[config.mk]
export PLATFORM = asap7
export DESIGN_NAME = rr_arbiter8
export DESIGN_NICKNAME = d
export VERILOG_FILES = /design/src/rtl/arb_pkg.sv /design/src/rtl/rr_pick.sv /design/src/rtl/rr_arbiter8.sv
export SDC_FILE = /design/constraint.sdc
export NUM_CORES = 1
export LEC_CHECK = 0
export BUFFER_PORTS_ARGS = -buffer_cell BUFx3_ASAP7_75t_R
export CELL_PAD_IN_SITES_DETAIL_PLACEMENT = 1
export CELL_PAD_IN_SITES_GLOBAL_PLACEMENT = 1
export CORE_ASPECT_RATIO = 0.75
export CORE_MARGIN = 0.75
export CORE_UTILIZATION = 45
export CORNER = WC
export CTS_CLUSTER_DIAMETER = 50
export CTS_CLUSTER_SIZE = 14
export DETAILED_ROUTE_END_ITERATION = 6
export PLACE_DENSITY_LB_ADDON = 0.1
export SLEW_MARGIN = 20
export SYNTH_ARGS = -nofsm -noshare
export SYNTH_HDL_FRONTEND = slang
export SYNTH_SLANG_ARGS = --single-unit
[constraint.sdc]
# times in ps, capacitances in fF
create_clock -name clk -period 790 [get_ports clk]
set_input_delay 158 -clock clk [delete_from_list [all_inputs] [get_ports clk]]
set_output_delay 158 -clock clk [all_outputs]
set_load 1 [all_outputs]
[src/rtl/arb_pkg.sv]
// Shared types and constants for the 8-way round-robin arbiter.
// Holds the FSM state enum, the sizing constants and a one-hot helper.
package arb_pkg;

    localparam int N       = 8;
    localparam int IDXW    = 3;
    localparam int TIMEOUT = 16;

    typedef enum logic {
        IDLE  = 1'b0,
        GRANT = 1'b1
    } state_t;

    function automatic logic [N-1:0] onehot_of(input logic [IDXW-1:0] idx);
        logic [N-1:0] v;
        v      = '0;
        v[idx] = 1'b1;
        return v;
    endfunction

endpackage

[src/rtl/rr_pick.sv]
// Combinational rotating-priority picker: finds the first set request
// searching i_ptr+1, i_ptr+2, ... modulo N, so i_ptr itself is checked last.
module rr_pick
    import arb_pkg::*;
(
    input  logic [N-1:0]    i_req,
    input  logic [IDXW-1:0] i_ptr,
    output logic [N-1:0]    o_pick,
    output logic [IDXW-1:0] o_idx,
    output logic            o_any
);

    logic [IDXW-1:0] w_cand;

    // NOTE: combinational logic uses blocking assignments and gives every
    // output a default first, so no latch is inferred.
    always_comb begin
        o_any  = 1'b0;
        o_idx  = '0;
        w_cand = '0;
        for (int k = 1; k <= N; k++) begin
            w_cand = i_ptr + IDXW'(k);
            if (!o_any && i_req[w_cand]) begin
                o_any = 1'b1;
                o_idx = w_cand;
            end
        end
        o_pick = onehot_of(o_idx) & {N{o_any}};
    end

endmodule

[src/rtl/rr_arbiter8.sv]
// 8-way round-robin arbiter with registered one-hot grant (feeds an 8-to-3 encoder).
// Optional forced release after TIMEOUT hold cycles when ARB_TIMEOUT_EN is defined.
module rr_arbiter8
    import arb_pkg::*;
(
    input  logic         clk,
    input  logic         rst,
    input  logic [N-1:0] req,
    input  logic         ack,
    output logic [N-1:0] gnt,
    output logic         gnt_valid,
    output logic         timeout
);

    state_t          r_state, w_state_nxt;
    logic [N-1:0]    r_gnt, w_gnt_nxt;
    logic [IDXW-1:0] r_ptr, w_ptr_nxt;
    logic [IDXW-1:0] r_owner, w_owner_nxt;
    logic            r_gnt_valid;

    logic [N-1:0]    w_pick_req, w_pick;
    logic [IDXW-1:0] w_pick_ptr, w_pick_idx;
    logic            w_any;
    logic            w_expire;

    // While granted, the owner is excluded and the search starts after it.
    assign w_pick_req = (r_state == GRANT) ? (req & ~r_gnt) : req;
    assign w_pick_ptr = (r_state == GRANT) ? r_owner : r_ptr;

    rr_pick u_pick (
        .i_req  (w_pick_req),
        .i_ptr  (w_pick_ptr),
        .o_pick (w_pick),
        .o_idx  (w_pick_idx),
        .o_any  (w_any)
    );

`ifdef ARB_TIMEOUT_EN
    localparam int CW = $clog2(TIMEOUT + 1);

    logic [CW-1:0] r_cnt, w_cnt_nxt;
    logic          r_timeout;

    assign w_expire = (r_state == GRANT) && (r_cnt == CW'(TIMEOUT - 1));
    assign timeout  = r_timeout;

    // Counter runs only while the same owner keeps the grant.
    assign w_cnt_nxt = ((r_state == GRANT) && (w_state_nxt == GRANT) && (w_gnt_nxt == r_gnt))
                       ? r_cnt + 1'b1 : '0;

    always_ff @(posedge clk or posedge rst) begin
        if (rst) begin
            r_cnt     <= '0;
            r_timeout <= 1'b0;
        end else begin
            r_cnt     <= w_cnt_nxt;
            r_timeout <= w_expire && !ack && req[r_owner];
        end
    end
`else
    assign w_expire = 1'b0;
    assign timeout  = 1'b0;
`endif

    always_comb begin
        w_state_nxt = r_state;
        w_gnt_nxt   = r_gnt;
        w_owner_nxt = r_owner;
        w_ptr_nxt   = r_ptr;
        case (r_state)
            IDLE: begin
                w_gnt_nxt = '0;
                if (w_any) begin
                    w_gnt_nxt   = w_pick;
                    w_owner_nxt = w_pick_idx;
                    w_state_nxt = GRANT;
                end
            end
            GRANT: begin
                if (ack || (req[r_owner] && w_expire)) begin
                    w_ptr_nxt = r_owner;
                    if (w_any) begin
                        w_gnt_nxt   = w_pick;
                        w_owner_nxt = w_pick_idx;
                    end else begin
                        w_gnt_nxt   = '0;
                        w_state_nxt = IDLE;
                    end
                end else if (!req[r_owner]) begin
                    w_gnt_nxt   = '0;
                    w_state_nxt = IDLE;
                end
            end
            default: begin
                w_gnt_nxt   = '0;
                w_state_nxt = IDLE;
            end
        endcase
    end

    always_ff @(posedge clk or posedge rst) begin
        if (rst) begin
            r_state     <= IDLE;
            r_gnt       <= '0;
            r_gnt_valid <= 1'b0;
            r_ptr       <= IDXW'(N - 1);
            r_owner     <= '0;
        end else begin
            r_state     <= w_state_nxt;
            r_gnt       <= w_gnt_nxt;
            r_gnt_valid <= |w_gnt_nxt;
            r_ptr       <= w_ptr_nxt;
            r_owner     <= w_owner_nxt;
        end
    end

    assign gnt       = r_gnt;
    assign gnt_valid = r_gnt_valid;

endmodule
[asap7_excerpts/config.mk]
# From asap7/config.mk (excerpt)
# The design's config.mk overrides what is set with ?=.
export DONT_USE_CELLS          = *x1p*_ASAP7* *xp*_ASAP7*
export DONT_USE_CELLS          += SDF* ICG*
export MIN_ROUTING_LAYER       ?= M2
export MIN_CLK_ROUTING_LAYER   ?= M4
export MAX_ROUTING_LAYER       ?= M7
[asap7_excerpts/tech.lef]
# From asap7/lef/asap7_tech_1x_201209.lef (excerpt)
LAYER M1
  TYPE ROUTING ;
  DIRECTION VERTICAL ;
  PITCH 0.036 ;
  WIDTH 0.018 ;
END M1
LAYER M2
  TYPE ROUTING ;
  DIRECTION HORIZONTAL ;
  WIDTH 0.018 ;
  PITCH 0.045 0.036 ;
END M2
LAYER M3
  TYPE ROUTING ;
  DIRECTION VERTICAL ;
  PITCH 0.036 ;
  WIDTH 0.018 ;
END M3
LAYER M4
  TYPE ROUTING ;
  DIRECTION HORIZONTAL ;
  PITCH 0.048 ;
  WIDTH 0.024 ;
END M4
LAYER M5
  TYPE ROUTING ;
  DIRECTION VERTICAL ;
  PITCH 0.048 ;
  WIDTH 0.024 ;
END M5
LAYER M6
  TYPE ROUTING ;
  DIRECTION HORIZONTAL ;
  PITCH 0.064 ;
  WIDTH 0.032 ;
END M6
LAYER M7
  TYPE ROUTING ;
  DIRECTION VERTICAL ;
  PITCH 0.064 ;
  WIDTH 0.032 ;
  TYPE ROUTING ;
  DIRECTION VERTICAL ;
END M7
# From asap7/lef/asap7sc7p5t_28_R_1x_220121a.lef (excerpt)
SITE asap7sc7p5t
  CLASS CORE ;
  SIZE 0.054 BY 0.270 ;
END asap7sc7p5t
[asap7_excerpts/setRC.tcl]
# From asap7/setRC.tcl (excerpt)
# kohm/um and fF/um, for estimates until the routed wires are extracted.
set_layer_rc -layer M2 -resistance 4.62311E-02 -capacitance 1.84542E-01
set_layer_rc -layer M3 -resistance 3.63251E-02 -capacitance 1.53955E-01
set_layer_rc -layer M4 -resistance 2.03083E-02 -capacitance 1.89434E-01
set_layer_rc -layer M5 -resistance 1.93005E-02 -capacitance 1.71593E-01
set_layer_rc -layer M6 -resistance 1.18619E-02 -capacitance 1.76146E-01
set_layer_rc -layer M7 -resistance 1.25311E-02 -capacitance 1.47030E-01
set_wire_rc -signal -resistance 3.23151E-02 -capacitance 1.73323E-01
set_wire_rc -clock -resistance 5.13971E-02 -capacitance 1.44549E-01
[asap7_excerpts/cells.lib]
/* An excerpt, not the whole library; the values are those that the flow read. It holds, for a
   selection of cell families, the type with the most instances after synthesis of the first run. It
   also covers part of the worst setup path after synthesis of the first run. Delay tables are given
   for some arcs of that path, cut to the rows and columns near its slews and loads. Where several
   tables fit an arc's edges, the slowest sets its delay; tables that set no delay on this path are
   left out. The other tables are samples, cut to their first index points. Units and nominal
   conditions, the same in each file, are given once. Everything else is left out. */
/* asap7/lib/NLDM/asap7sc7p5t_AO_RVT_SS_nldm_211120.lib.gz */
library (asap7sc7p5t_AO_RVT_SS_nldm_211120) {
  delay_model : table_lookup;
  capacitive_load_unit (1,ff);
  leakage_power_unit : "1pW";
  time_unit : "1ps";
  voltage_unit : "1V";
  input_threshold_pct_fall : 50;
  input_threshold_pct_rise : 50;
  nom_temperature : 100;
  nom_voltage : 0.63;
  output_threshold_pct_fall : 50;
  output_threshold_pct_rise : 50;
  slew_lower_threshold_pct_fall : 10;
  slew_lower_threshold_pct_rise : 10;
  slew_upper_threshold_pct_fall : 90;
  slew_upper_threshold_pct_rise : 90;
  operating_conditions (PVT_0P63V_100C) {
    process : 1;
    temperature : 100;
    voltage : 0.63;
  }
  lu_table_template (delay_template_7x7_x1) {
    variable_1 : input_net_transition;
    variable_2 : total_output_net_capacitance;
  }
  cell (AO221x1_ASAP7_75t_R) {
    area : 0.1458;
    pin (Y) {
      direction : output;
      function : "(A1 * A2) + (B1 * B2) + (C)";
      timing () {
        related_pin : "A2";
        timing_sense : positive_unate;
        timing_type : combinational;
        when : "(A1 * !B1 * !B2 * !C)";
        cell_rise (delay_template_7x7_x1) {
          index_1 ("20, 40, 80");
          index_2 ("0.72, 1.44");
          values ( \
            "41.3295, 47.2351", \
            "46.5535, 52.443", \
            "56.0018, 61.9689" \
          );
        }
      }
    }
    pin (A1) {
      direction : input;
      capacitance : 0.437155;
    }
    pin (A2) {
      direction : input;
      capacitance : 0.404668;
    }
    pin (B1) {
      direction : input;
      capacitance : 0.483656;
    }
    pin (B2) {
      direction : input;
      capacitance : 0.451061;
    }
    pin (C) {
      direction : input;
      capacitance : 0.447895;
    }
  }
}
/* asap7/lib/NLDM/asap7sc7p5t_INVBUF_RVT_SS_nldm_220122.lib.gz */
library (asap7sc7p5t_INVBUF_RVT_SS_nldm_211120) {
  lu_table_template (delay_template_7x7_x1) {
    variable_1 : input_net_transition;
    variable_2 : total_output_net_capacitance;
  }
  cell (BUFx2_ASAP7_75t_R) {
    area : 0.0729;
    pin (Y) {
      direction : output;
      function : "A";
      timing () {
        related_pin : "A";
        timing_sense : positive_unate;
        timing_type : combinational;
        cell_fall (delay_template_7x7_x1) {
          index_1 ("10, 20");
          index_2 ("2.88, 5.76, 11.52");
          values ( \
            "33.9744, 41.8852, 56.3616", \
            "37.607, 45.5072, 60.0092" \
          );
        }
      }
    }
    pin (A) {
      direction : input;
      capacitance : 0.5065;
    }
  }
  cell (INVx1_ASAP7_75t_R) {
    area : 0.04374;
    leakage_power () {
      value : 707.158;
    }
    pin (Y) {
      direction : output;
      function : "!A";
      timing () {
        related_pin : "A";
        timing_sense : negative_unate;
        timing_type : combinational;
        cell_fall (delay_template_7x7_x1) {
          index_1 ("10, 20");
          index_2 ("0.72, 1.44, 2.88, 5.76");
          values ( \
            "10.0385, 13.475, 20.5114, 34.4091", \
            "13.3213, 17.2632, 24.2587, 38.2193" \
          );
        }
      }
    }
    pin (A) {
      direction : input;
      capacitance : 0.578766;
    }
  }
}
/* asap7/lib/NLDM/asap7sc7p5t_OA_RVT_SS_nldm_211120.lib.gz */
library (asap7sc7p5t_OA_RVT_SS_nldm_211120) {
  lu_table_template (delay_template_7x7_x1) {
    variable_1 : input_net_transition;
    variable_2 : total_output_net_capacitance;
  }
  cell (OA211x2_ASAP7_75t_R) {
    area : 0.11664;
    leakage_power () {
      value : 2244.72;
    }
    pin (Y) {
      direction : output;
      function : "(A1 * B * C) + (A2 * B * C)";
    }
    pin (A1) {
      direction : input;
      capacitance : 0.452518;
    }
    pin (A2) {
      direction : input;
      capacitance : 0.481403;
    }
    pin (B) {
      direction : input;
      capacitance : 0.364942;
    }
    pin (C) {
      direction : input;
      capacitance : 0.375156;
    }
  }
  cell (OA31x2_ASAP7_75t_R) {
    area : 0.2187;
    pin (Y) {
      direction : output;
      function : "(A1 * B1) + (A2 * B1) + (A3 * B1)";
      timing () {
        related_pin : "A3";
        timing_sense : positive_unate;
        timing_type : combinational;
        cell_rise (delay_template_7x7_x1) {
          index_1 ("10, 20, 40, 80");
          index_2 ("1.44, 2.88, 5.76");
          values ( \
            "37.7795, 43.9261, 54.4157", \
            "40.6946, 46.8246, 57.309", \
            "47.346, 53.4093, 63.8644", \
            "58.6115, 64.9018, 75.5056" \
          );
        }
      }
    }
    pin (A1) {
      direction : input;
      capacitance : 0.82115;
    }
    pin (A2) {
      direction : input;
      capacitance : 0.825409;
    }
    pin (A3) {
      direction : input;
      capacitance : 1.00409;
    }
    pin (B1) {
      direction : input;
      capacitance : 0.466158;
    }
  }
}
/* asap7/lib/NLDM/asap7sc7p5t_SEQ_RVT_SS_nldm_220123.lib */
library (asap7sc7p5t_SEQ_RVT_SS_nldm_220123) {
  power_lut_template (passive_power_template_7x1) {
    variable_1 : input_transition_time;
  }
  cell (DFFASRHQNx1_ASAP7_75t_R) {
    area : 0.37908;
    leakage_power () {
      value : 4004.39;
    }
    pin (QN) {
      direction : output;
      function : "IQN";
    }
    pin (CLK) {
      direction : input;
      capacitance : 0.433982;
      internal_power () {
        when : "(!D * !RESETN * !SETN * !QN)";
        rise_power (passive_power_template_7x1) {
          index_1 ("5, 10, 20");
          values ( \
            "0.212268, 0.210696, 0.208206" \
          );
        }
      }
    }
    pin (D) {
      direction : input;
      capacitance : 0.527811;
    }
    pin (RESETN) {
      direction : input;
      capacitance : 0.704025;
    }
    pin (SETN) {
      direction : input;
      capacitance : 1.02641;
    }
    ff (IQN,IQNN) {
      clear : "!SETN";
      clocked_on : "CLK";
      next_state : "!D";
      preset : "!RESETN";
    }
  }
}
/* asap7/lib/NLDM/asap7sc7p5t_SIMPLE_RVT_SS_nldm_211120.lib.gz */
library (asap7sc7p5t_SIMPLE_RVT_SS_nldm_211120) {
  lu_table_template (delay_template_7x7_x1) {
    variable_1 : input_net_transition;
    variable_2 : total_output_net_capacitance;
  }
  cell (NAND2x1_ASAP7_75t_R) {
    area : 0.08748;
    leakage_power () {
      value : 1019.9;
    }
    pin (Y) {
      direction : output;
      function : "(!A) + (!B)";
    }
    pin (A) {
      direction : input;
      capacitance : 0.924899;
    }
    pin (B) {
      direction : input;
      capacitance : 0.924444;
    }
  }
  cell (NOR2x2_ASAP7_75t_R) {
    area : 0.1458;
    pin (Y) {
      direction : output;
      function : "(!A * !B)";
      timing () {
        related_pin : "A";
        timing_sense : negative_unate;
        timing_type : combinational;
        cell_rise (delay_template_7x7_x1) {
          index_1 ("20, 40");
          index_2 ("5.76, 11.52");
          values ( \
            "32.2233, 50.6176", \
            "37.4009, 55.7783" \
          );
        }
      }
    }
    pin (A) {
      direction : input;
      capacitance : 1.81013;
    }
    pin (B) {
      direction : input;
      capacitance : 1.92722;
    }
  }
  cell (OR4x1_ASAP7_75t_R) {
    area : 0.10206;
    pin (Y) {
      direction : output;
      function : "(A) + (B) + (C) + (D)";
      timing () {
        related_pin : "A";
        timing_sense : positive_unate;
        timing_type : combinational;
        cell_fall (delay_template_7x7_x1) {
          index_1 ("20, 40, 80");
          index_2 ("0.72, 1.44, 2.88");
          values ( \
            "52.3696, 58.6737, 68.78", \
            "57.2389, 63.5329, 73.6193", \
            "67.2633, 73.7112, 83.9587" \
          );
        }
      }
    }
    pin (A) {
      direction : input;
      capacitance : 0.553988;
    }
    pin (B) {
      direction : input;
      capacitance : 0.50988;
    }
    pin (C) {
      direction : input;
      capacitance : 0.505853;
    }
    pin (D) {
      direction : input;
      capacitance : 0.524946;
    }
  }
  cell (XNOR2x2_ASAP7_75t_R) {
    area : 0.16038;
    pin (Y) {
      direction : output;
      function : "(A * B) + (!A * !B)";
      timing () {
        related_pin : "B";
        timing_sense : negative_unate;
        timing_type : combinational;
        when : "!A";
        cell_fall (delay_template_7x7_x1) {
          index_1 ("40, 80, 160, 320");
          index_2 ("1.44, 2.88");
          values ( \
            "61.3654, 66.9726", \
            "69.093, 74.6678", \
            "80.7825, 86.3606", \
            "97.6364, 103.203" \
          );
        }
      }
    }
    pin (A) {
      direction : input;
      capacitance : 0.902191;
    }
    pin (B) {
      direction : input;
      capacitance : 0.858791;
    }
  }
}
==> Yosys cells after proc, flatten, opt, wreduce, memory -nomap -nowiden <==
Cells that the tools add are included.
{ "word_totals": {"regBits": 16, "inputBits": 11, "out_inout_bits": 10} }
{ "op_classes": {"addsub": 7, "order_cmp": 11, "n_eq_ne": 1, "muxes": 49, "bitwise_logic": 4, "n_reduce_logical": 17} }
{ "op_table": {"columns": ["op", "n"], "rows": [
  ["< comparator 3 x 4 -> 1 bit (second input constant)", 10],
  ["2-to-1 mux 3 bit", 11],
  ["2-to-1 mux 8 bit", 4],
  ["binary-select mux 1 bit (select 3 bit)", 9],
  ["2-to-1 mux 1 bit", 21],
  ["AND 8 bit", 2],
  ["one-hot mux 8 bit (2 select lines)", 1],
  ["adder 3 bit (second input constant)", 4],
  ["logical AND 1 bit", 8],
  ["inverter 8 bit", 1],
  ["OR reduction 8 bit", 1],
  ["zero test 1 bit", 7],
  ["adder 3 x 2 -> 3 bit (second input constant)", 2],
  ["one-hot mux 3 bit (2 select lines)", 1],
  ["adder 3 x 1 -> 3 bit (second input constant)", 1],
  ["demux 1 bit (select 3 bit)", 1],
  ["greater-or-equal comparator 3 x 1 -> 1 bit (second input constant)", 1],
  ["!= test 2 bit (second input constant)", 1],
  ["one-hot mux 1 bit (2 select lines)", 1],
  ["AND reduction 2 bit", 1],
  ["inverter 1 bit", 1]
]} }

==> Logic depth before layout (Yosys ltp) <==
Gate-level depths: netlist of the first run.
{ "logic_depth": {"ltp_word": 36, "ltp_mapped": 12, "depth_no_buf": 9} }

==> By module <==
Synthesis of the first run repeated with hierarchy kept, for this count alone.
{ "hier_totals": {"cells_unflattened": 256, "hier_area_um2": 31.099} }
{ "by_module_without_submodules": {"columns": ["mod", "instances", "cells_per_inst", "area_per_inst_um2", "seq_area_each_um2"], "rows": [
  ["rr_pick", 1, 151, 16.986, 0.000],
  ["rr_arbiter8", 1, 105, 14.113, 6.065]
]} }

==> Worst setup path before layout of the first run <==
OpenSTA, ideal clock, no wires.
{ "synth_timing": {"path_type": "flip-flop to flip-flop", "startpoint": "register r_state", "endpoint": "register r_gnt[4], in the netlist gnt[4]", "t_arrival_ps": 665.0, "required_time_ps": 757.0, "slack_ps": 92.0, "stages_incl_launch_ff": 13, "period_less_slack_ps": 698.0, "cell_sequence": "DFFASRHQNx1 BUFx12f INVx1 AOI21x1 XNOR2x2 OA211x2 BUFx2 OR4x1 NOR2x2 AO221x1 OA31x2 AO32x1 BUFx3"} }
{ "synth_via": {"elab_chain_len": 34, "elab_cells_between_ends": 65, "classes_between": "7 x add/sub; 2 x order compare; 39 x mux; 2 x bitwise; 15 x reduce/logical"} }
{ "synth_rtl": {"columns": ["item", "line_no", "source"], "rows": [
  ["from (decl)", "rr_arbiter8.sv:15", "state_t r_state, w_state_nxt;"],
  ["from (signal assigned)", "rr_arbiter8.sv:109", "r_state <= w_state_nxt;"],
  ["2-to-1 mux 3 bit", "rr_arbiter8.sv:28", "assign w_pick_ptr = (r_state == GRANT) ? r_owner : r_ptr;"],
  ["adder 3 x 1 -> 3 bit", "rr_pick.sv:22", "w_cand = i_ptr + IDXW'(k);"],
  ["binary-select mux 1 bit (select 3 bit)", "rr_pick.sv:23", "if (!o_any && i_req[w_cand]) begin"],
  ["2-to-1 mux 1 bit (implied by the code)", "rr_pick.sv:23", null],
  ["2-to-1 mux 1 bit", "rr_pick.sv:23", null],
  ["zero test 1 bit", "rr_pick.sv:23", null],
  ["logical AND 1 bit", "rr_pick.sv:23", null],
  ["2-to-1 mux 1 bit", "rr_pick.sv:23", null],
  ["[19 not listed]", null, null],
  ["logical AND 1 bit (implied by the code)", "arb_pkg.sv:17", "v[idx] = 1'b1;"],
  ["2-to-1 mux 1 bit (implied by the code)", "arb_pkg.sv:17", null],
  ["demux 1 bit (select 3 bit)", "arb_pkg.sv:17", null],
  ["AND 8 bit", "rr_pick.sv:28", "o_pick = onehot_of(o_idx) & {N{o_any}};"],
  ["2-to-1 mux 8 bit", "rr_arbiter8.sv:73, rr_arbiter8.sv:82", null],
  ["2-to-1 mux 8 bit", "rr_arbiter8.sv:80", "if (ack || (req[r_owner] && w_expire)) begin"],
  ["one-hot mux 8 bit (2 select lines) (*)", "rr_arbiter8.sv:70", "case (r_state)"],
  ["via w_gnt_nxt[4]", "rr_arbiter8.sv:16", "logic [N-1:0] r_gnt, w_gnt_nxt;"],
  ["to (signal assigned)", "rr_arbiter8.sv:110", "r_gnt <= w_gnt_nxt;"],
  ["to (decl)", "rr_arbiter8.sv:16", null]
]} }
The timed path passes the listed nets; every way through them passes the cells marked *. The select of a mux whose other input is x is not followed.
A chain may end at the register's enable or synchronous reset.

==> Worst setup path in the final report of the first run <==
{ "layout_timing": {"startpoint": "register r_state", "endpoint": "register r_gnt[6], in the netlist gnt[6]"} }
{ "layout_via": {"elab_chain_len": 34, "elab_cells_between_ends": 65, "classes_between": "7 x add/sub; 2 x order compare; 39 x mux; 2 x bitwise; 15 x reduce/logical"} }
{ "layout_rtl": {"columns": ["item", "line_no"], "rows": [
  ["2-to-1 mux 3 bit", "rr_arbiter8.sv:28"],
  ["adder 3 x 1 -> 3 bit", "rr_pick.sv:22"],
  ["binary-select mux 1 bit (select 3 bit)", "rr_pick.sv:23"],
  ["2-to-1 mux 1 bit (implied by the code)", "rr_pick.sv:23"],
  ["2-to-1 mux 1 bit", "rr_pick.sv:23"],
  ["zero test 1 bit", "rr_pick.sv:23"],
  ["logical AND 1 bit", "rr_pick.sv:23"],
  ["2-to-1 mux 1 bit", "rr_pick.sv:23"],
  ["[18 not listed]", null],
  ["< comparator 3 x 4 -> 1 bit (implied by the code) or greater-or-equal comparator 3 x 1 -> 1 bit (tied branches)", "arb_pkg.sv:17"],
  ["logical AND 1 bit (implied by the code)", "arb_pkg.sv:17"],
  ["2-to-1 mux 1 bit (implied by the code)", "arb_pkg.sv:17"],
  ["demux 1 bit (select 3 bit)", "arb_pkg.sv:17"],
  ["AND 8 bit", "rr_pick.sv:28"],
  ["2-to-1 mux 8 bit", "rr_arbiter8.sv:73, rr_arbiter8.sv:82"],
  ["2-to-1 mux 8 bit", "rr_arbiter8.sv:80"],
  ["one-hot mux 8 bit (2 select lines) (*)", "rr_arbiter8.sv:70"]
]} }
Mark *: on every way between the ends. The rest lies on a longest branch, timed or not. The select of a mux whose other input is x is not followed.

==> The excerpt's cells in the synthesized netlist of the first run <==
{ "synth_cell_usage": {"columns": ["cell", "n", "total_area_um2"], "rows": [
  ["OA211x2", 26, 3.033],
  ["INVx1", 20, 0.875],
  ["DFFASRHQNx1", 16, 6.065],
  ["NAND2x1", 15, 1.312],
  ["BUFx2", 11, 0.802],
  ["AO221x1", 4, 0.583],
  ["OR4x1", 4, 0.408],
  ["XNOR2x2", 3, 0.481],
  ["OA31x2", 1, 0.219],
  ["NOR2x2", 1, 0.146],
  ["types not in the excerpt (31)", 144, 17.102],
  ["all cells", 245, 31.026]
]} }

==> Worst setup path after synthesis of the first run, arc by arc <==
OpenSTA, ideal clock, no wires.
{ "synth_path_start": {"path_type": "flip-flop to flip-flop", "launch_clock_arrival_ps": 0.0} }
{ "synth_arcs": {"columns": ["cell", "arc", "edges", "in_slew_ps", "output_load_fF", "arc_delay_ps", "t_out_ps"], "rows": [
  ["DFFASRHQNx1", "CLK -> QN", "rise -> rise", 0.0, 4.33, 106.4, 106.4],
  ["BUFx12f", "A -> Y", "rise -> rise", 81.6, 8.13, 44.0, 150.4],
  ["INVx1", "A -> Y", "rise -> fall", 19.6, 2.30, 21.3, 171.7],
  ["AOI21x1", "A2 -> Y", "fall -> rise", 26.8, 6.29, 56.0, 227.8],
  ["XNOR2x2", "B -> Y", "rise -> fall", 101.2, 0.92, 70.2, 297.9],
  ["OA211x2", "C -> Y", "fall -> fall", 17.4, 0.51, 55.3, 353.2],
  ["BUFx2", "A -> Y", "fall -> fall", 19.7, 5.29, 44.1, 397.4],
  ["OR4x1", "A -> Y", "fall -> fall", 33.3, 2.36, 68.4, 465.7],
  ["NOR2x2", "A -> Y", "fall -> rise", 39.1, 6.61, 39.9, 505.6],
  ["AO221x1", "A2 -> Y", "rise -> rise", 59.5, 1.00, 53.5, 559.1],
  ["OA31x2", "A3 -> Y", "rise -> rise", 25.8, 1.72, 43.8, 602.9],
  ["AO32x1", "A3 -> Y", "rise -> rise", 23.5, 0.59, 36.3, 639.2],
  ["BUFx3", "A -> Y", "rise -> rise", 22.9, 0.53, 25.8, 665.0]
]} }
{ "synth_path_end": {"t_arrival_ps": 665.0, "required_time_ps": 757.0, "slack_ps": 92.0} }

==> impl_metrics.yaml, run 1 <==
critical_path:
  cp-end-kind: "flip-flop"
  crit_type: "reg2reg"
  cp.arrival_ps: 795
  setup.worst_path.start: "r_state"
  reg2reg_from: "r_state"
  crit_buf_inv: 3
  critPathMaxStageDelay_ps: 102
  critical_path.top_delay_family: "compound AO/OA/AOI/OAI gates"
  start_kind: "flip-flop"
  crit_top_cell: "BUFx4f"
  slowest_stage: "OR4x2"
  worstPathCellList: "BUFx5 -> NAND2x2 -> OAI21x1 -> BUFx4f -> BUFx4f -> AOI211x1 -> AOI221x1 -> OR4x2 -> NOR2x2 -> AO221x1 -> OA31x2 -> AO32x1"
  worstPathRequired_ps: 829
  worstPathMaxFanout: 31
detailed_routing:
  first_iter_violations: 72
  first_pass_iters: 3
  wire_per_inst_um: 2.379
  vias: 2593
  drc_errors: 0
  vias_per_cell: 7.930
  ant_nets: 0
  wl_um: 778
synthesis:
  synth-seq-cells: 16
  yosysTopAreaCellShare_pct: 19.55
  ys_seq_area_share_pct: 19.55
  ys_async_sr_fraction_pct: 100.0
  yosysUniqueCellTypes: 41
  ys_warn_count: 1
  syn-cell-area_um2: 31.03
  synthFlopType: "DFFASRHQNx1"
  synthCells: 245
  yosys-top-cells-area: "DFFASRHQNx1 20%, AO211x2 9.8%, OA211x2 9.8%, OA21x2 6.2%, NAND2x1 4.2%"
  syn_avg_cell_area_um2: 0.1266
  yosysTopAreaCell: "DFFASRHQNx1"
timing:
  whs_ps: 96.52
  tightest_slew_ps: 144.6
  rsz0062_at_grt: "false"
  finalMaxSlewViolations: 0
  min_period_over_period_pct: 95.76
  max_freq_mhz: 1322
  setup_tns_ps: 0
  max_slew_margin_pct: 54.82
  fin_skew_ps: 5.707
  min_period_ps: 756.5
  hold_viol_final: 0
  setup_viol: 0
job:
  cap_viol_max_count: 0
clock_network:
  tritoncts: "built"
  cts_hold_buffers: 0
  clk-insertion-delay-late_ps: 67
  cts_buffers: 3
  clk_pin_slew_worst_paths_ps: 48
  cts.path.max_buffers: 2
  clkSinkCount: 16
  root_buffer: "BUFx2"
  htreeDepth: 1
layout:
  num_antenna_cells: 0
  fillers: 470
  syn_to_final_growth_pct: 11.04
  finalNetCount: 287
  regArea_um2: 6.065
  layout-drive-gt1-share_pct: 42.91
  fin_util_pct: 51.35
  multi_input_area_um2: 21.83
die:
  core-area_um2: 67.10
  chipHeight_um: 8.690
  die_w_um: 11.09
  ios: 21
  die-area_um2: 96.35
  rows: 26
  start_util_pct: 46.24
status:
  outcome: "finished clean"
placed_design:
  hpwl_um: 610.4
  globalplace.congestion: 0.6011
  port_buffers: 19
grt:
  grt_usage_pct: 9.790
  grt_pass1_vias: 2225
  grt_remaining_overflow: 0
  grt_pass1_wl_mm: 1.195
  grt_use_m2_pct: 26.03
  grt_busiest_layer: "M2"
  m4_usage_pct: 2.051
  m3_usage_pct: 18.03
  grt_max_degree: 32
worst_hold_path:
  hold_path.class: "in2async"
-- metal layers --
metal  wire [um]  up-vias
M1             -      970
M7             0        -
M4            72       17
M5            12        0
M6             0        0
M3           361      150
M2           332     1456
-- worst register-to-register path, stage by stage, from the launching register on --
cell and delay (ps):
DFFASRHQNx1 94, BUFx5 64, NAND2x2 50, OAI21x1 35, BUFx4f 47, BUFx4f 41
AOI211x1 44, AOI221x1 59, OR4x2 102, NOR2x2 48, AO221x1 58, OA31x2 47
AO32x1 40
-- timing repair --
| action | CTS | global route |
|---|---|---|
| setup endpoints to repair | 0 | 2 |
| resized for setup | 0 | 0 |
| setup buffers | 0 | 5 |
-- cell usage in the layout (no fill, tap or decap), types with 2 or more instances in the layout --
| master | n |
|---|---|
| AND2x2 | 8 |
| AND3x1 | 7 |
| AND4x1 | 8 |
| AO211x2 | 13 |
| AO21x1 | 13 |
| AO221x1 | 4 |
| AO22x1 | 4 |
| AO32x1 | 8 |
| AOI211x1 | 2 |
| AOI21x1 | 8 |
| AOI221x1 | 2 |
| BUFx2 | 11 |
| BUFx3 | 19 |
| BUFx4f | 3 |
| BUFx5 | 2 |
| DFFASRHQNx1 | 16 |
| INVx1 | 20 |
| NAND2x1 | 15 |
| NAND2x2 | 2 |
| NAND3x1 | 3 |
| NOR2x1 | 6 |
| NOR3x1 | 3 |
| OA211x2 | 26 |
| OA21x2 | 19 |
| OAI21x1 | 4 |
| OR2x2 | 5 |
| OR3x1 | 9 |
| OR4x1 | 4 |
| TIEHIx1 | 16 |
| XNOR2x2 | 3 |
-- worst paths after layout --
check	endpoint	slack [ps]	cells past startpoint
max	gnt[6]	34	12
min	r_state	97	2
max reg2reg	gnt[6]	34	12
min reg2reg	r_ptr[2]	103	2
max in group asynchronous	gnt[6]	572	4
min in group clk	r_ptr[2]	103	2
-- through the flow --
stage,setup WS [ps],instance area (um2),cells
final,33.50,34.45,327
after global placement,43.57,33.20,314
after global routing,12.36,34.45,327
after floorplan,91.98,31.68,260
after detailed placement,36.93,33.20,314
after CTS,30.62,33.59,318
-- cell families after synthesis --
kind of cell,after synthesis,synth area share [%]
other,2,0.2820
AND/OR/NAND/NOR,74,23.68
flip-flops,16,19.55
buffers and inverters,43,9.821
AO/OA/AOI/OAI,107,45.11
XOR/XNOR,3,1.551
-- state kept, by name, indices dropped and copies added, names as in the netlist --
name,flops
gnt_valid,1
r_state,1
gnt,8
r_ptr,3
r_owner,3
-- final cells by class --
cell class	instances	share of cell area, %
multi-input combinational	184	63.35
tie	17	2.158
tap	52	4.401
sequential	16	17.60
inverter	21	2.708
clock buffer	4	1.143
timing repair buffer	33	8.633
-- synth_stat cells (5+ instances only) --
cell         number
AO211x2          13
AND3x1            7
OA211x2          26
NAND2x1          15
BUFx2            11
BUFx3             6
AOI21x1           8
INVx1            20
OR3x1             9
AND2x2            8
AO21x1           13
OR2x2             5
NOR2x1            6
AO32x1            8
OA21x2           19
DFFASRHQNx1      16
AND4x1            8
Power of run 1 is left out: the tool's default activity adds up to more than one toggle a clock period on the data nets, which glitch-free logic cannot reach.
==> inputs of run 2 (changes only) <==
Settings changed: ABC_AREA set to 1.
==> impl_metrics.yaml, run 2 <==
grt:
  grt_pass1_vias: 2525
  grt_usage_pct: 10.11
  grt_pass1_wl_mm: 1.244
  grt_remaining_overflow: 0
  grt_max_degree: 17
detailed_routing:
  ant_nets: 0
  wire_per_inst_um: 1.930
  first_iter_violations: 40
  drc_errors: 0
  first_pass_iters: 2
  vias: 2801
  vias_per_cell: 6.514
  wl_um: 830
timing:
  setup_slack_ps: -4.184
  max_slew_margin_pct: 66.01
  whs_ps: 87.86
  tightest_slew_ps: 108.8
  hold_viol_final: 0
  fin_skew_ps: 6.640
  min_period_ps: 794.2
  finalMaxSlewViolations: 0
  setup_viol: 1
  max_freq_mhz: 1259
  min_period_over_period_pct: 100.5
  rsz0062_at_grt: "true"
critical_path:
  start_kind: "flip-flop"
  cp-end-kind: "flip-flop"
  cp.arrival_ps: 837
  crit_type: "reg2reg"
  worstPathRequired_ps: 833
  worstPathMaxFanout: 6
status:
  failed_checks: "negative setup slack"
  outcome: "complete, but fails checks"
synthesis:
  ys_seq_area_share_pct: 18.73
  ys_top_cells_by_count: "50 x INVx1, 38 x OAI21x1, 37 x NOR2x1"
  ys_async_sr_fraction_pct: 100.0
  yosysTopAreaCell: "DFFASRHQNx1"
  yosysUniqueCellTypes: 31
  ys_warn_count: 1
  synthCells: 288
  synth-seq-cells: 16
  yosysMostFrequentCell: "INVx1"
  synthFlopType: "DFFASRHQNx1"
  yosysTopAreaCellShare_pct: 18.73
  syn_avg_cell_area_um2: 0.1124
  syn-cell-area_um2: 32.38
  yosys-top-cells-area: "DFFASRHQNx1 19%, OAI21x1 14%, AOI21x1 11%, NOR2x1 10%, NAND2x1 9.2%"
placed_design:
  port_buffers: 19
  hpwl_um: 667.3
  postPlaceCellArea_um2: 37.49
  dp.cells: 393
  globalplace.congestion: 0.5695
layout:
  layout.cells.non_filler: 430
  fin_util_pct: 60.86
  syn_to_final_growth_pct: 28.95
  layout-drive-gt1-share_pct: 34.92
  fillers: 563
  layout_commonest_cell: "INVx1"
  finalNetCount: 390
  post-route-cell-area_um2: 41.76
  num_antenna_cells: 0
  final_cell_mix: "49 x INVx1, 41 x BUFx2, 38 x OAI21x1"
  largest_reg_flops: 8
die:
  ios: 21
  die_w_um: 11.30
  chipHeight_um: 8.846
  start_util_pct: 47.20
  core-area_um2: 68.61
  die-area_um2: 99.92
  rows: 26
clock_network:
  tritoncts: "built"
  cts.path.max_buffers: 2
  clk_pin_slew_worst_paths_ps: 46
  root_buffer: "BUFx2"
  cts_buffers: 3
  clk-insertion-delay-late_ps: 67
  clkSinkCount: 16
  htreeDepth: 1
worst_hold_path:
  hold_path.class: "in2async"
job:
  cap_viol_max_count: 0
[run 2: cell count changes after synthesis, moves of 7 or more]
cell,change
NAND2x1,+19
AO211x2,-13
INVx1,+30
NOR2x1,+31
NAND2x2,+9
AND4x1,-7
OR3x1,-9
OA21x2,-9
OA211x2,-26
AOI21x1,+22
AO32x1,-8
BUFx2,-8
OAI21x1,+34
[run 2: per-layer routing]
layer | wire [um] | track usage, % | up-vias | part of all wire, %
M3 | 401 | 19.52 | 138 | 48
M1 | - | - | 1078 | -
M4 | 61 | 1.938 | 14 | 7.3
M5 | 11 | 1.207 | 0 | 1.3
M6 | 0 | 0 | 0 | 0
M7 | 0 | 0 | - | 0
M2 | 355 | 26.05 | 1571 | 43
[run 2: cells by family after synthesis]
family,count (synthesis),share of synthesized area (%)
AND/OR/NAND/NOR,112,36.06
other,2,0.2701
buffers and inverters,59,9.815
AO/OA/AOI/OAI,93,32.15
XOR/XNOR,6,2.972
flip-flops,16,18.73
[run 2: area by class of cell]
class | count | area, um2 | share of cell area, %
Tie cell | 17 | 0.7436 | 1.781
Sequential cell | 16 | 6.065 | 14.53
Inverter | 53 | 2.493 | 5.971
Multi-Input combinational cell | 211 | 23.72 | 56.81
Timing Repair Buffer | 77 | 6.823 | 16.34
Tap cell | 52 | 1.516 | 3.631
Clock buffer | 4 | 0.3937 | 0.9427
[run 2: metrics by stage]
step / worst slack, ps / TNS (ps)
after detailed placement: -25.80 / -25.80
after global placement: -4.276 / -4.276
after floorplan: -3.758 / -3.758
after CTS: -5.202 / -5.202
after global routing: -38.32 / -50.04
final: -4.184 / -4.184
[run 2: critical path: stages (launching register included)]
cell and delay, ps:
DFFASRHQNx1 110, BUFx6f 47, NAND2x2 19, OAI21x1 34
BUFx6f 39, XOR2x2 68, NOR2x1 35, OAI21x1 33
NAND2x2 28, BUFx6f 35, NOR2x2 24, BUFx6f 34
AOI21x1 15, NAND2x1 21, NOR2x1 25, NAND2x2 30
OAI21x1 30, NOR2x1 32, AOI21x1 27, NAND2x1 35
NOR2x2 23, NAND2x2 19
[run 2: path summary, 6_finish.rpt]
kind / startpoint / cells after the start / slack, ps / to
worst max-delay path: r_state / 21 / -4 / gnt_valid
worst min-delay path: rst / 2 / 88 / r_ptr[1]
worst max register to register: r_state / 21 / -4 / gnt_valid
worst min register to register: r_owner[2] / 1 / 91 / r_owner[2]
max in group asynchronous: rst / 4 / 591 / r_owner[2]
min in group clk: r_owner[2] / 1 / 91 / r_owner[2]
[run 2: repair_timing]
| item | CTS | global route |
|---|---|---|
| pin swaps | 15 | 33 |
| gates cloned | 1 | 0 |
| hold buffers | 0 | 0 |
| setup buffers | 15 | 15 |
| setup endpoints to repair | 1 | 1 |
| resized for setup | 9 | 17 |
Power of run 2 is left out for the same reason.
